**config.mk**
```make
export PLATFORM = ihp-sg13g2
export DESIGN_NAME = timer_ctrl
export DESIGN_NICKNAME = d
export VERILOG_FILES = /design/src/rtl/timer_ctrl.sv
export SDC_FILE = /design/constraint.sdc
export NUM_CORES = 1
export LEC_CHECK = 0
export BUFFER_PORTS_ARGS = -buffer_cell sg13g2_buf_2
export CAP_MARGIN = 20
export CORE_MARGIN = 20
export CORE_UTILIZATION = 24
export CTS_CLUSTER_DIAMETER = 40
export DETAILED_ROUTE_END_ITERATION = 10
export GPL_TIMING_DRIVEN = 1
export SYNTH_ARGS = -nofsm -noshare
export SYNTH_HDL_FRONTEND = slang
export SYNTH_SLANG_ARGS = --single-unit
```
**constraint.sdc**
```tcl
create_clock -name clk -period 2 [get_ports clk]
set_input_delay 0.4 -clock clk [delete_from_list [all_inputs] [get_ports clk]]
set_output_delay 0.4 -clock clk [all_outputs]
set_load 0.03 [all_outputs]
```
**src/rtl/timer_ctrl.sv**
```systemverilog
// Programmable up-counter timer with one-shot/periodic modes, sticky
// terminal-count interrupt and overrun detection.
module timer_ctrl #(
  parameter int W = 4
) (
  input  logic         clk,
  input  logic         reset,
  input  logic         cfg_we,
  input  logic [W-1:0] cfg_period,
  input  logic         cfg_mode,
  input  logic         start,
  input  logic         stop,
  input  logic         irq_ack,
  output logic [W-1:0] count,
  output logic         busy,
  output logic         irq,
  output logic         overrun
);

  localparam logic [1:0] ST_IDLE = 2'd0;
  localparam logic [1:0] ST_RUN  = 2'd1;
  localparam logic [1:0] ST_DONE = 2'd2;

  logic [1:0]   r_state;
  logic [W-1:0] r_count;
  logic [W-1:0] r_period;
  logic         r_mode;
  logic         r_irq;
  logic         r_overrun;

  logic [1:0]   w_state_nxt;
  logic [W-1:0] w_count_nxt;
  logic [W-1:0] w_period_nxt;
  logic         w_mode_nxt;
  logic         w_irq_nxt;
  logic         w_overrun_nxt;
  logic         w_cfg_accept;
  logic         w_terminal;

  // A stop in the terminal cycle aborts the run, so it raises no irq.
  assign w_cfg_accept = cfg_we && (r_state != ST_RUN);
  assign w_terminal   = (r_state == ST_RUN) && (r_count == r_period) && !stop;

  // Next-state, counter and flag computation.
  always_comb begin
    w_state_nxt   = r_state;
    w_count_nxt   = r_count;
    w_period_nxt  = r_period;
    w_mode_nxt    = r_mode;
    w_irq_nxt     = r_irq;
    w_overrun_nxt = r_overrun;

    if (w_cfg_accept) begin
      w_period_nxt  = cfg_period;
      w_mode_nxt    = cfg_mode;
      w_overrun_nxt = 1'b0;
    end else begin
      w_period_nxt  = r_period;
    end

    case (r_state)
      ST_IDLE: begin
        w_count_nxt = {W{1'b0}};
        if (stop) begin
          w_state_nxt = ST_IDLE;
        end else if (start && (r_period != {W{1'b0}})) begin
          w_state_nxt = ST_RUN;
        end else begin
          w_state_nxt = ST_IDLE;
        end
      end
      ST_RUN: begin
        if (stop) begin
          w_state_nxt = ST_IDLE;
          w_count_nxt = {W{1'b0}};
        end else if (r_count == r_period) begin
          if (r_mode) begin
            w_count_nxt = {W{1'b0}};
          end else begin
            w_state_nxt = ST_DONE;
          end
        end else begin
          w_count_nxt = r_count + {{(W-1){1'b0}}, 1'b1};
        end
      end
      ST_DONE: begin
        if (stop) begin
          w_state_nxt = ST_IDLE;
          w_count_nxt = {W{1'b0}};
        end else if (start) begin
          w_state_nxt = ST_RUN;
          w_count_nxt = {W{1'b0}};
        end else begin
          w_state_nxt = ST_DONE;
        end
      end
      default: begin
        w_state_nxt = ST_IDLE;
        w_count_nxt = {W{1'b0}};
      end
    endcase

    // An ack coinciding with a new terminal loses; the flag stays set.
    if (w_terminal) begin
      w_irq_nxt = 1'b1;
      if (r_irq && !irq_ack) begin
        w_overrun_nxt = 1'b1;
      end else begin
        w_overrun_nxt = w_overrun_nxt;
      end
    end else if (irq_ack) begin
      w_irq_nxt = 1'b0;
    end else begin
      w_irq_nxt = r_irq;
    end
  end

  // State registers with asynchronous active-low reset.
  always_ff @(posedge clk or negedge reset) begin
    if (!reset) begin
      r_state   <= ST_IDLE;
      r_count   <= {W{1'b0}};
      r_period  <= {W{1'b0}};
      r_mode    <= 1'b0;
      r_irq     <= 1'b0;
      r_overrun <= 1'b0;
    end else begin
      r_state   <= w_state_nxt;
      r_count   <= w_count_nxt;
      r_period  <= w_period_nxt;
      r_mode    <= w_mode_nxt;
      r_irq     <= w_irq_nxt;
      r_overrun <= w_overrun_nxt;
    end
  end

  assign count   = r_count;
  assign busy    = (r_state == ST_RUN);
  assign irq     = r_irq;
  assign overrun = r_overrun;

endmodule

```
**ihp-sg13g2_excerpts/config.mk**
```make
# From ihp-sg13g2/config.mk (excerpt)
# A value set with ?= is a default, which the design's own settings replace.
export DONT_USE_CELLS += \
sg13g2_lgcp_1 \
sg13g2_sighold \
sg13g2_slgcp_1 \
sg13g2_dfrbp_2
export MIN_ROUTING_LAYER    ?= Metal2
export MAX_ROUTING_LAYER    ?= Metal5
```
**ihp-sg13g2_excerpts/tech.lef**
```lef
# From ihp-sg13g2/lef/sg13g2_tech.lef (excerpt)
LAYER Metal1
  TYPE ROUTING ;
  DIRECTION HORIZONTAL ;
  PITCH 0.42 ;
  WIDTH 0.16 ;
END Metal1
LAYER Metal2
  TYPE ROUTING ;
  DIRECTION VERTICAL ;
  PITCH 0.48 ;
  WIDTH 0.20 ;
END Metal2
LAYER Metal3
  TYPE ROUTING ;
  DIRECTION HORIZONTAL ;
  PITCH 0.42 ;
  WIDTH 0.20 ;
END Metal3
LAYER Metal4
  TYPE ROUTING ;
  DIRECTION VERTICAL ;
  PITCH 0.48 ;
  WIDTH 0.20 ;
END Metal4
LAYER Metal5
  TYPE ROUTING ;
  DIRECTION HORIZONTAL ;
  PITCH 0.42 ;
  WIDTH 0.20 ;
END Metal5
# From ihp-sg13g2/lef/sg13g2_stdcell.lef (excerpt)
SITE CoreSite
  CLASS CORE ;
  SIZE 0.48 BY 3.78 ;
END CoreSite
```
**ihp-sg13g2_excerpts/setRC.tcl**
```tcl
# From ihp-sg13g2/setRC.tcl (excerpt)
# kohm/um and pF/um, for estimates until the routed wires are extracted.
set_layer_rc -layer Metal2 -resistance 2.53519E-03 -capacitance 1.69121E-04
set_layer_rc -layer Metal3 -resistance 1.54329E-03 -capacitance 1.82832E-04
set_layer_rc -layer Metal4 -resistance 6.31424E-04 -capacitance 1.66454E-04
set_layer_rc -layer Metal5 -resistance 6.84051E-04 -capacitance 8.57431E-05
set_wire_rc -signal -resistance 2.07259E-03 -capacitance 1.73072E-04
set_wire_rc -clock -resistance 2.48603E-03 -capacitance 1.44812E-04
```
**ihp-sg13g2_excerpts/cells.lib**
```liberty
/* Excerpt of the cell library that the flow read, with its values unchanged. Cells: for some kinds
   of gate, the type with the most instances after synthesis of the first run. It also covers part
   of the worst setup path after layout of the first run. Some of that path's arcs have their delay
   table, in full. Of an arc's conditions, only those that set its delay on the path are kept. The
   other tables are samples, cut to their first index points. Other cells, attributes and tables are
   omitted. */
/* ihp-sg13g2/lib/sg13g2_stdcell_typ_1p20V_25C.lib */
library (sg13g2_stdcell_typ_1p20V_25C) {
  delay_model : table_lookup;
  capacitive_load_unit (1,pf);
  leakage_power_unit : "1pW";
  time_unit : "1ns";
  voltage_unit : "1V";
  nom_temperature : 25;
  nom_voltage : 1.2;
  operating_conditions (sg13g2_stdcell_typ_1p20V_25C) {
    process : 1;
    temperature : 25;
    voltage : 1.2;
  }
  power_lut_template (POWER_7x7ds1) {
    variable_1 : input_transition_time;
    variable_2 : total_output_net_capacitance;
  }
  lu_table_template (TIMING_DELAY_7x7ds1) {
    variable_1 : input_net_transition;
    variable_2 : total_output_net_capacitance;
  }
  power_lut_template (passive_POWER_7x1ds1) {
    variable_1 : input_transition_time;
  }
  cell (sg13g2_dfrbpq_1) {
    area : 48.9888;
    cell_leakage_power : 510.516;
    pin (Q) {
      direction : "output";
      function : "IQ";
      timing () {
        related_pin : "CLK";
        timing_sense : non_unate;
        timing_type : rising_edge;
        cell_rise (TIMING_DELAY_7x7ds1) {
          index_1 ("0.0186, 0.0966, 0.174, 0.3294, 0.6408, 1.263, 2.5074");
          index_2 ("0.001, 0.0234, 0.039, 0.0648, 0.108, 0.18, 0.3");
          values ( \
            "0.156312, 0.221556, 0.264872, 0.336742, 0.456284, 0.655461, 0.98727", \
            "0.193883, 0.259702, 0.303134, 0.374646, 0.494267, 0.693571, 1.02603", \
            "0.219552, 0.28525, 0.328671, 0.400172, 0.519756, 0.718981, 1.05283", \
            "0.258003, 0.323679, 0.367198, 0.438686, 0.558207, 0.75734, 1.0894", \
            "0.313349, 0.378983, 0.422406, 0.494019, 0.613563, 0.812697, 1.14462", \
            "0.389671, 0.455303, 0.498808, 0.570266, 0.689911, 0.889149, 1.22102", \
            "0.492522, 0.55849, 0.601935, 0.673454, 0.793027, 0.992345, 1.32417" \
          );
        }
      }
    }
    pin (CLK) {
      direction : "input";
      capacitance : 0.00276968;
      internal_power () {
        rise_power (passive_POWER_7x1ds1) {
          index_1 ("0.0186, 0.0966, 0.174");
          values ( \
            "0.0110468, 0.0106605, 0.0106869" \
          );
        }
      }
    }
    pin (D) {
      direction : "input";
      capacitance : 0.00141962;
    }
    pin (RESET_B) {
      direction : "input";
      capacitance : 0.00508666;
    }
    ff (IQ,IQN) {
      clear : "RESET_B'";
      clocked_on : "CLK";
      next_state : "D";
    }
  }
  cell (sg13g2_inv_1) {
    area : 5.4432;
    cell_leakage_power : 63.0032;
    pin (Y) {
      direction : "output";
      function : "!(A)";
    }
    pin (A) {
      direction : "input";
      capacitance : 0.00286745;
    }
  }
  cell (sg13g2_mux2_1) {
    area : 18.144;
    cell_leakage_power : 246.339;
    pin (X) {
      direction : "output";
      function : "(!S*A0)+(S*A1)";
      internal_power () {
        related_pin : "S";
        rise_power (POWER_7x7ds1) {
          index_1 ("0.0186, 0.0966, 0.174");
          index_2 ("0.001, 0.0234, 0.039");
          values ( \
            "0.00907677, 0.00945737, 0.00948487", \
            "0.00898543, 0.00934673, 0.00940513", \
            "0.00895423, 0.00924473, 0.00930633" \
          );
        }
      }
    }
    pin (A0) {
      direction : "input";
      capacitance : 0.00278055;
    }
    pin (A1) {
      direction : "input";
      capacitance : 0.00288461;
    }
    pin (S) {
      direction : "input";
      capacitance : 0.00505031;
    }
  }
  cell (sg13g2_nand2_1) {
    area : 7.2576;
    cell_leakage_power : 81.2456;
    pin (Y) {
      direction : "output";
      function : "!(A*B)";
    }
    pin (A) {
      direction : "input";
      capacitance : 0.00288593;
    }
    pin (B) {
      direction : "input";
      capacitance : 0.00297812;
    }
  }
  cell (sg13g2_nand3_1) {
    area : 9.072;
    pin (Y) {
      direction : "output";
      function : "!(A*B*C)";
      timing () {
        related_pin : "B";
        timing_sense : negative_unate;
        timing_type : combinational;
        cell_rise (TIMING_DELAY_7x7ds1) {
          index_1 ("0.0186, 0.0966, 0.174, 0.3294, 0.6408, 1.263, 2.5074");
          index_2 ("0.001, 0.0234, 0.039, 0.0648, 0.108, 0.18, 0.3");
          values ( \
            "0.0295372, 0.0930953, 0.136422, 0.208544, 0.327595, 0.527243, 0.85908", \
            "0.057047, 0.136423, 0.18092, 0.252667, 0.372284, 0.571684, 0.903882", \
            "0.0721303, 0.171405, 0.220565, 0.294749, 0.414805, 0.614123, 0.946171", \
            "0.0919035, 0.226326, 0.287454, 0.373062, 0.500542, 0.702267, 1.03455", \
            "0.116275, 0.306293, 0.388494, 0.499949, 0.652717, 0.873069, 1.21365", \
            "0.142293, 0.409546, 0.527117, 0.676919, 0.880621, 1.15463, 1.53984", \
            "0.164137, 0.535143, 0.703779, 0.922972, 1.20536, 1.57533, 2.06682" \
          );
        }
      }
    }
    pin (A) {
      direction : "input";
      capacitance : 0.00287977;
    }
    pin (B) {
      direction : "input";
      capacitance : 0.00300949;
    }
    pin (C) {
      direction : "input";
      capacitance : 0.00297917;
    }
  }
  cell (sg13g2_o21ai_1) {
    area : 9.072;
    cell_leakage_power : 126.64;
    pin (Y) {
      direction : "output";
      function : "!((A1+A2)*B1)";
    }
    pin (A1) {
      direction : "input";
      capacitance : 0.00337155;
    }
    pin (A2) {
      direction : "input";
      capacitance : 0.0033406;
    }
    pin (B1) {
      direction : "input";
      capacitance : 0.00320963;
    }
  }
  cell (sg13g2_xnor2_1) {
    area : 14.5152;
    pin (Y) {
      direction : "output";
      function : "!(A^B)";
      timing () {
        related_pin : "B";
        timing_sense : positive_unate;
        timing_type : combinational;
        when : "A";
        cell_rise (TIMING_DELAY_7x7ds1) {
          index_1 ("0.0186, 0.0966, 0.174, 0.3294, 0.6408, 1.263, 2.5074");
          index_2 ("0.001, 0.0234, 0.039, 0.0648, 0.108, 0.18, 0.3");
          values ( \
            "0.0680719, 0.134896, 0.177704, 0.248856, 0.36832, 0.567506, 0.899342", \
            "0.100331, 0.168662, 0.211868, 0.283028, 0.402285, 0.601294, 0.933372", \
            "0.121679, 0.190904, 0.234317, 0.305513, 0.424818, 0.623668, 0.955764", \
            "0.151833, 0.223555, 0.266759, 0.337825, 0.457747, 0.656362, 0.988317", \
            "0.193827, 0.272249, 0.315637, 0.386263, 0.505466, 0.704191, 1.03646", \
            "0.248798, 0.339586, 0.384086, 0.45566, 0.573466, 0.77121, 1.1025", \
            "0.320612, 0.432492, 0.480335, 0.552726, 0.672576, 0.87284, 1.20327" \
          );
        }
      }
    }
    pin (A) {
      direction : "input";
      capacitance : 0.00562179;
    }
    pin (B) {
      direction : "input";
      capacitance : 0.00508831;
    }
  }
}
```
The excerpt's cells in the synthesized netlist of the first run:

Cells by type
* dfrbpq_1: number 13, area of all instances 636.9 µm²
* nand2_1: number 10, area of all instances 72.6 µm²
* mux2_1: number 6, area of all instances 108.9 µm²
* o21ai_1: number 5, area of all instances 45.4 µm²
* inv_1: number 5, area of all instances 27.2 µm²
* xnor2_1: number 4, area of all instances 58.1 µm²
* nand3_1: number 4, area of all instances 36.3 µm²
* types not in the excerpt (11): number 22, area of all instances 237.6 µm²
* total: number 69, area of all instances 1222.8 µm²

Slew, load and delay along the final worst setup path of the first run:

With extracted wires. A load is pins plus wire; the timer also models wire resistance, so a delay can differ from the table's value at that load.

* path kind: register to register
* launch clock arrival: 0.1746 ns

Arc by arc
* dfrbpq_1: arc CLK to Q, transitions rise to rise, wire delay to the input 0.0000 ns, input transition 0.0467 ns, fanout 7, output load 0.0373 pF, cell delay 0.2734 ns
* xnor2_1: arc B to Y, transitions rise to rise, wire delay to the input 0.0007 ns, input transition 0.1562 ns, fanout 2, output load 0.0080 pF, cell delay 0.1384 ns
* nand4_1: arc B to Y, transitions rise to fall, wire delay to the input 0.0000 ns, input transition 0.1112 ns, fanout 7, output load 0.0330 pF, cell delay 0.3624 ns
* nand3_1: arc B to Y, transitions fall to rise, wire delay to the input 0.0007 ns, input transition 0.3813 ns, fanout 1, output load 0.0055 pF, cell delay 0.1251 ns
* nand4_1: arc C to Y, transitions rise to fall, wire delay to the input 0.0001 ns, input transition 0.1000 ns, fanout 1, output load 0.0022 pF, cell delay 0.1153 ns

* data arrival time: 1.1907 ns
* required time: 2.0504 ns
* path slack: 0.8597 ns

==> flow_summary.ini, run 1 <==
[outcome]
status = complete, no violations

[clock_network]
insertion_delay_ps = 170
numCtsBuffers = 3
root_buffer = buf_4
cts_resized = 0
clock-sinks = 13
ctsHoldBuffers = 0
clk_path_buf_depth = 2
clk_pin_slew_worst_paths_ps = 50
h-tree-depth = 1
cts_setup_buffers = 0
cts_tree = done

[critical_path]
path_class = reg2reg
endpoint_kind = register
cp_max_fo = 7
required_ps = 2050
critPathArrivalTime_ps = 1190
cp-start-kind = register

[sta]
fin_ws_ps = 860
finalHoldViolations = 0
rsz0062_at_grt = false
fin_hold_ws_ps = 295
max_slew_margin_pct = 84.8
fin_skew_ps = 1.55
worst_slew_pin_slew_ps = 381
timing.final.crit_share_pct = 57.0
setup_tns_ps = 0
drv_fanout = 0
slew_violations = 0
setup_violations = 0
fmax_mhz = 877
min_period_ps = 1140

[layout]
multi_input_area_um2 = 550
nFillCells = 336
register_area_um2 = 637
syn_to_final_growth_pct = 17.7
layout.nets = 104
drive_gt1_share_pct = 26.1
finalCoreUtilization_pct = 29.8
diodes = 0

[synth]
synth_seq_cells = 13
ys_warn_count = 1
synthCells = 69
synth_seq_area_share_pct = 52.1
yosysTopAreaCell = dfrbpq_1
synth_top_area_share_pct = 52.1
ys_types = 18
syn-cell-area_um2 = 1220
synth_area_leaders = dfrbpq_1, mux2_1, nand4_1, nand2_1, xnor2_1
syn_nets = 80
postSynthAreaPerCell_um2 = 17.7

[global_routing]
grt.total_usage_pct = 2.73
grt-ovfl-total = 0
antenna_found_initial = 0
grt_max_degree = 9
grt_pass1_wl_um = 3550
grt_pass1_vias = 577

[min_path]
hp-class = reg2reg

[place]
post-place-ws_ps = 871
gp_congestion = 0.520
dp_hpwl_um = 1850
numPortBuffers = 17

[power]
p_sw_w = 0.000119
p_comb_share_pct = 14.6
sw_frac_of_total_pct = 19.7
p_int_w = 0.000483
ir_drop_mv = 2.24
power_w = 0.000602
p_leak_nw = 216
seqPwrFrac_pct = 66.9
p_clk_share_pct = 18.5
p_per_area_nw_per_um2 = 419

[detailed_routing]
drt_iter0_drc = 22
wl_per_cell_um = 25.1
dr_total_vias = 557
dr.pass1.iters = 4
drc = 0
routed_wl_um = 2310
vias_per_cell = 6.05
ant_nets = 0

[die]
die_h_um = 111
dieWidth_um = 111
initial_core_util_pct = 25.3
tap_cells = 0
die_area_um2 = 12400
core_um2 = 4830
io_pins = 18
rows = 18

[job]
drv_cap = 0
[cell usage in the layout, fill, tap and decap left out]
master,instances
mux2_1,6
nor4_1,2
xnor2_1,4
and4_2,1
buf_2,17
buf_4,3
nor4_2,1
nor2_2,1
buf_1,3
nor3_1,1
nor2_1,3
nand4_1,7
a22oi_1,2
inv_1,6
o21ai_1,5
dfrbpq_1,13
nand2_2,1
nand2_1,10
nand2b_1,2
nand3_1,4
[flip-flops by register name, summed over array words and instances, names as in the netlist]
name,count
count,4
r_period,4
r_state,2
irq,1
overrun,1
r_mode,1
[metal layers]
metal,GRT usage [%],up-vias,wire length (um)
Metal2,6.09,249,1220
Metal3,4.96,4,1070
Metal4,0,0,16
Metal5,0,-,0
Metal1,-,304,-
[cells by family (layout without fill, tap and decap cells)]
family | after synthesis | count (layout) | share of synthesized area [%]
and+or+nand+nor | 33 | 33 | 25.8
DFF | 13 | 13 | 52.1
AOI/OAI and AO/OA | 7 | 7 | 5.48
muxes | 6 | 6 | 8.90
buffers and inverters | 6 | 29 | 2.97
xor gates and xnor gates | 4 | 4 | 4.75
[power groups by stage]
stage | Clock, W | Combinational (W) | Sequential (W)
2_1_floorplan | 0 | 0.0000562 | 0.000409
3_3_place_gp | 0 | 0.0000858 | 0.000407
3_5_place_dp | 0 | 0.0000873 | 0.000408
4_1_cts | 0.000115 | 0.0000877 | 0.000404
5_1_grt | 0.000126 | 0.0000958 | 0.000406
6_report | 0.000111 | 0.0000878 | 0.000403
[synthesized netlist by cell type]
cell type,instances
a22oi_1,2
and4_2,1
buf_2,1
dfrbpq_1,13
inv_1,5
mux2_1,6
nand2_1,10
nand2_2,1
nand2b_1,2
nand3_1,4
nand4_1,7
nor2_1,3
nor2_2,1
nor3_1,1
nor4_1,2
nor4_2,1
o21ai_1,5
xnor2_1,4
[critical path, stage by stage (launching register included)]
cell and delay [ps]:
dfrbpq_1 270, xnor2_1 140, nand4_1 360, nand3_1 130, nand4_1 120
[path summary, 6_finish.rpt]
check	cells past startpoint	slack [ps]	startpoint	to
min in group asynchronous	1	440	reset	irq$_DFFE_PN0P_
worst max-delay path	4	860	count[1]$_DFFE_PN0P_	count[2]$_DFFE_PN0P_
worst min-delay path	2	290	overrun$_DFF_PN0_	overrun$_DFF_PN0_
max in group asynchronous	2	1270	reset	r_period[0]$_DFFE_PN0P_
worst max register to register	4	860	count[1]$_DFFE_PN0P_	count[2]$_DFFE_PN0P_
worst min register to register	2	290	overrun$_DFF_PN0_	overrun$_DFF_PN0_
[through the flow]
step                std cells  cell area, um2
floorplan                  69            1220
global placement           88            1390
detailed placement         88            1390
CTS                        92            1440
global route               92            1440
finish                     92            1440
[area by class of cell]
class | count | area share (%)
multi-input cells | 50 | 38.2
inverters | 5 | 1.89
clock inverters | 1 | 0.378
clock buffers | 3 | 3.03
repair buffers | 20 | 12.2
flip-flops and latches | 13 | 44.3
Note: power is estimated with default switching activity, not from simulation.
==> run 2, diff against run 1 <==
Clock period 2 ns to 1.15 ns, I/O delays scaled along.
==> run 2 against run 1 <==
Non-clock buffer count grew 1. Combinational power grew 78%. Routed wire length grew 2.3%. Final cell count grew 1.1%. Critical path depth grew 1. Die area is the same. Hold slack lost 53 ps. Flip-flop and latch count is the same. Fmax grew 8.8%. Total power grew 75%. Critical path type unchanged. Largest cell class unchanged. Largest power group unchanged. Highest routed layer unchanged.
==> flow_summary.ini, run 2 (synthesis gave the netlist of run 1 again) <==
[layout]
finalCoreUtilization_pct = 30.0
diodes = 0
multi_input_area_um2 = 550
layout.nets = 105
register_area_um2 = 637
layout_commonest_cell = buf_2
layout_common_cells = buf_2, dfrbpq_1, nand2_1
syn_to_final_growth_pct = 18.4
stdcell_count = 93
drive_gt1_share_pct = 26.9
nFillCells = 328
post-route-cell-area_um2 = 1450

[outcome]
status = complete, no violations

[clock_network]
h-tree-depth = 1
clock-sinks = 13
clk_pin_slew_worst_paths_ps = 50
insertion_delay_ps = 170
cts_setup_buffers = 0
cts_tree = done
clk_path_buf_depth = 2
ctsHoldBuffers = 0
numCtsBuffers = 3
root_buffer = buf_4
cts_resized = 0

[place]
postPlaceCellArea_um2 = 1400
dp_hpwl_um = 1860
gp_congestion = 0.512
numPlacedInstances = 89
numPortBuffers = 17

[critical_path]
r2r_setup_slack_ps = 100
required_ps = 1210
path_class = reg2reg
cp_max_fo = 7
crit-reg2reg-launch = count[1]$_DFFE_PN0P_
critPathArrivalTime_ps = 1110
ff2ff_path_depth = 5
reg2reg_to = r_state[0]$_DFFE_PN0P_
endpoint_kind = register
cp-start-kind = register

[detailed_routing]
wl_per_cell_um = 25.4
vias_per_cell = 6.31
routed_wl_um = 2360
drc = 0
dr.pass1.iters = 4
drt_iter0_drc = 37
dr_total_vias = 587
ant_nets = 0

[die]
rows = 18
io_pins = 18
initial_core_util_pct = 25.3
dieWidth_um = 111
die_h_um = 111
core_um2 = 4830
tap_cells = 0
die_area_um2 = 12400

[min_path]
hp-class = in2reg
hold_depth = 2
min_from = cfg_period[2]
min_to = r_period[2]$_DFFE_PN0P_

[job]
drv_cap = 0

[sta]
finalHoldViolations = 0
max_slew_margin_pct = 90.0
worst_slew_pin_slew_ps = 251
drv_fanout = 0
setup_violations = 0
setup_tns_ps = 0
fmax_mhz = 955
rsz0062_at_grt = false
fin_skew_ps = 1.51
timing.final.crit_share_pct = 91.1
min_period_ps = 1050
slew_violations = 0

[global_routing]
grt_util_metal4_pct = 0
grt_pass1_wl_um = 3700
use_metal3_pct = 4.59
grt_pass1_vias = 566
grt.total_usage_pct = 2.84
antenna_found_initial = 0
grt_util_metal2_pct = 7.11
grt_max_degree = 9
grt.busiest_layer = Metal2
grt-ovfl-total = 0

[power]
p_leak_nw = 217
p_per_area_nw_per_um2 = 727
ir_drop_mv = 7.33
run 2: cell types whose count changed in the layout (fill, tap and decap cells not counted):
cell,before,now
buf_2,17,18
run 2: stage by stage:
stage / setup WS, ps / total power, W / hold WS, ps
4_1_cts: 106 / 0.00106 / 237
5_1_grt: 36.8 / 0.00109 / 240
3_3_place_gp: 180 / 0.000861 / 274
3_5_place_dp: 136 / 0.000863 / 288
2_1_floorplan: 90.7 / 0.000808 / 297
6_report: 102 / 0.00105 / 241
run 2: how the worst max path moves through the flow:
| stage | start | endpoint | slack, ps | cells after the start |
|---|---|---|---|---|
| 3_5_place_dp | count[1]$_DFFE_PN0P_ | r_state[0]$_DFFE_PN0P_ | 140 | 5 |
| 2_1_floorplan | count[0]$_DFFE_PN0P_ | count[1]$_DFFE_PN0P_ | 90 | 4 |
| 3_3_place_gp | count[2]$_DFFE_PN0P_ | count[1]$_DFFE_PN0P_ | 180 | 4 |
| 6_report | count[1]$_DFFE_PN0P_ | r_state[0]$_DFFE_PN0P_ | 100 | 5 |
| 4_1_cts | count[1]$_DFFE_PN0P_ | r_state[0]$_DFFE_PN0P_ | 110 | 5 |
| 5_1_grt | count[1]$_DFFE_PN0P_ | r_state[0]$_DFFE_PN0P_ | 40 | 5 |
run 2: per-layer routing:
metal,vias up,part of all wire (%),routed length (um)
Metal1,304,-,-
Metal2,266,50,1170
Metal3,17,47,1100
Metal4,0,3.6,84
Metal5,-,0,0
run 2: critical path: stages (launching register included):
cell and delay (ps):
dfrbpq_1 260, xnor2_1 150, nand4_1 190, buf_1 150
o21ai_1 110, nand2_1 70
run 2: final cells by class:
type	count	area share, %
clock buffers	3	3.01
clock inverters	1	0.376
inverters	5	1.88
multi-input cells	50	38.0
flip-flops and latches	13	44.0
repair buffers	21	12.8
run 2: report_power, final:
part	switching (W)	total, W	internal, W
Combinational	0.0000836	0.000156	0.0000723
Clock	0.0000968	0.000196	0.0000989
Sequential	0.0000296	0.000701	0.000671
==> run 3, diff against run 2 <==
Settings changed: RECOVER_POWER set to 25.
==> run 3 against run 2 <==
Fmax about the same. Global-route usage unchanged. Clock skew about the same. Largest cell class unchanged.
==> flow_summary.ini, run 3 (synthesis gave the netlist of run 1 again) <==
[outcome]
status = complete, no violations

[critical_path]
endpoint_kind = register
path_class = reg2reg
required_ps = 1210
critPathArrivalTime_ps = 1100
cp-start-kind = register
cp_max_fo = 7

[place]
dp_hpwl_um = 1860
gp_congestion = 0.512
numPortBuffers = 17

[sta]
finalHoldViolations = 0
worst_slew_pin_slew_ps = 251
slew_violations = 0
setup_violations = 0
rsz0062_at_grt = false
fmax_mhz = 955
max_slew_margin_pct = 90.0
timing.final.crit_share_pct = 91.0
min_period_ps = 1050
setup_tns_ps = 0
fin_skew_ps = 1.62
drv_fanout = 0

[die]
core_um2 = 4830
rows = 18
io_pins = 18
die_h_um = 111
initial_core_util_pct = 25.3
tap_cells = 0
dieWidth_um = 111
die_area_um2 = 12400

[layout]
nFillCells = 329
finalCoreUtilization_pct = 29.9
drive_gt1_share_pct = 24.7
diodes = 0
syn_to_final_growth_pct = 18.1
layout.nets = 105
layout_common_cells = buf_2, dfrbpq_1, nand2_1
layout_commonest_cell = buf_2

[clock_network]
cts_setup_buffers = 0
cts_resized = 0
insertion_delay_ps = 170
cts_tree = done
ctsHoldBuffers = 0
root_buffer = buf_4
clk_pin_slew_worst_paths_ps = 50
numCtsBuffers = 3
h-tree-depth = 1
clk_path_buf_depth = 2
clock-sinks = 13

[detailed_routing]
ant_nets = 0
drc = 0
dr.pass1.iters = 4
wl_per_cell_um = 25.2
drt_iter0_drc = 39
vias_per_cell = 6.31
dr_total_vias = 587
routed_wl_um = 2340

[global_routing]
grt_pass1_wl_um = 3700
grt_max_degree = 9
antenna_found_initial = 0
grt.total_usage_pct = 2.84
grt-ovfl-total = 0
grt_pass1_vias = 566

[job]
drv_cap = 0

[min_path]
hp-class = in2reg

[power]
p_per_area_nw_per_um2 = 728
ir_drop_mv = 7.32
p_leak_nw = 217
-- run 3: cell count changes in the layout (fill, tap and decap cells not counted) --
cell,change
buf_1,+2
buf_2,-2
-- run 3: cell type report --
type	count	area [um2]	share of cell area, %
clock buffers	3	43.5	3.02
clock inverters	1	5.44	0.377
inverters	5	27.2	1.88
multi-input cells	50	550	38.1
flip-flops and latches	13	637	44.1
repair buffers	21	181	12.6
-- run 3: critical path, stage by stage (launching register included) --
cell      delay, ps
dfrbpq_1        260
xnor2_1         150
nand4_1         190
buf_1           150
o21ai_1         110
nand2_1          70
-- run 3: report_power, final --
group          internal (W)  total (W)  switching (W)
clock             0.0000989   0.000196      0.0000965
combinational     0.0000715   0.000155      0.0000833
sequential         0.000671   0.000701      0.0000296
-- run 3: per-layer routing --
layer	GRT usage, %	wire length (um)
Metal2	7.11	1170
Metal5	0	0
Metal4	0	84
Metal3	4.59	1090
-- run 3: through the flow --
stage	hold slack (ps)	cells	setup WS, ps	area (um2)	total power (W)
6_report	241	93	103	1440	0.00105
5_1_grt	240	93	36.8	1440	0.00109
4_1_cts	237	93	106	1450	0.00106
3_3_place_gp	274	89	180	1400	0.000861
2_1_floorplan	297	69	90.7	1220	0.000808
3_5_place_dp	288	89	136	1400	0.000863
-- run 3: final timing paths --
path                                      startpoint                 endpoint  slack (ps)  cells past startpoint
worst min-delay path                   cfg_period[2]  r_period[2]$_DFFE_PN0P_         240                      2
max in group asynchronous                      reset     count[0]$_DFFE_PN0P_         520                      2
worst max register to register  count[1]$_DFFE_PN0P_   r_state[0]$_DFFE_PN0P_         100                      5
worst min register to register     overrun$_DFF_PN0_        overrun$_DFF_PN0_         300                      2
worst max-delay path            count[1]$_DFFE_PN0P_   r_state[0]$_DFFE_PN0P_         100                      5
min in group asynchronous                      reset        overrun$_DFF_PN0_         370                      1
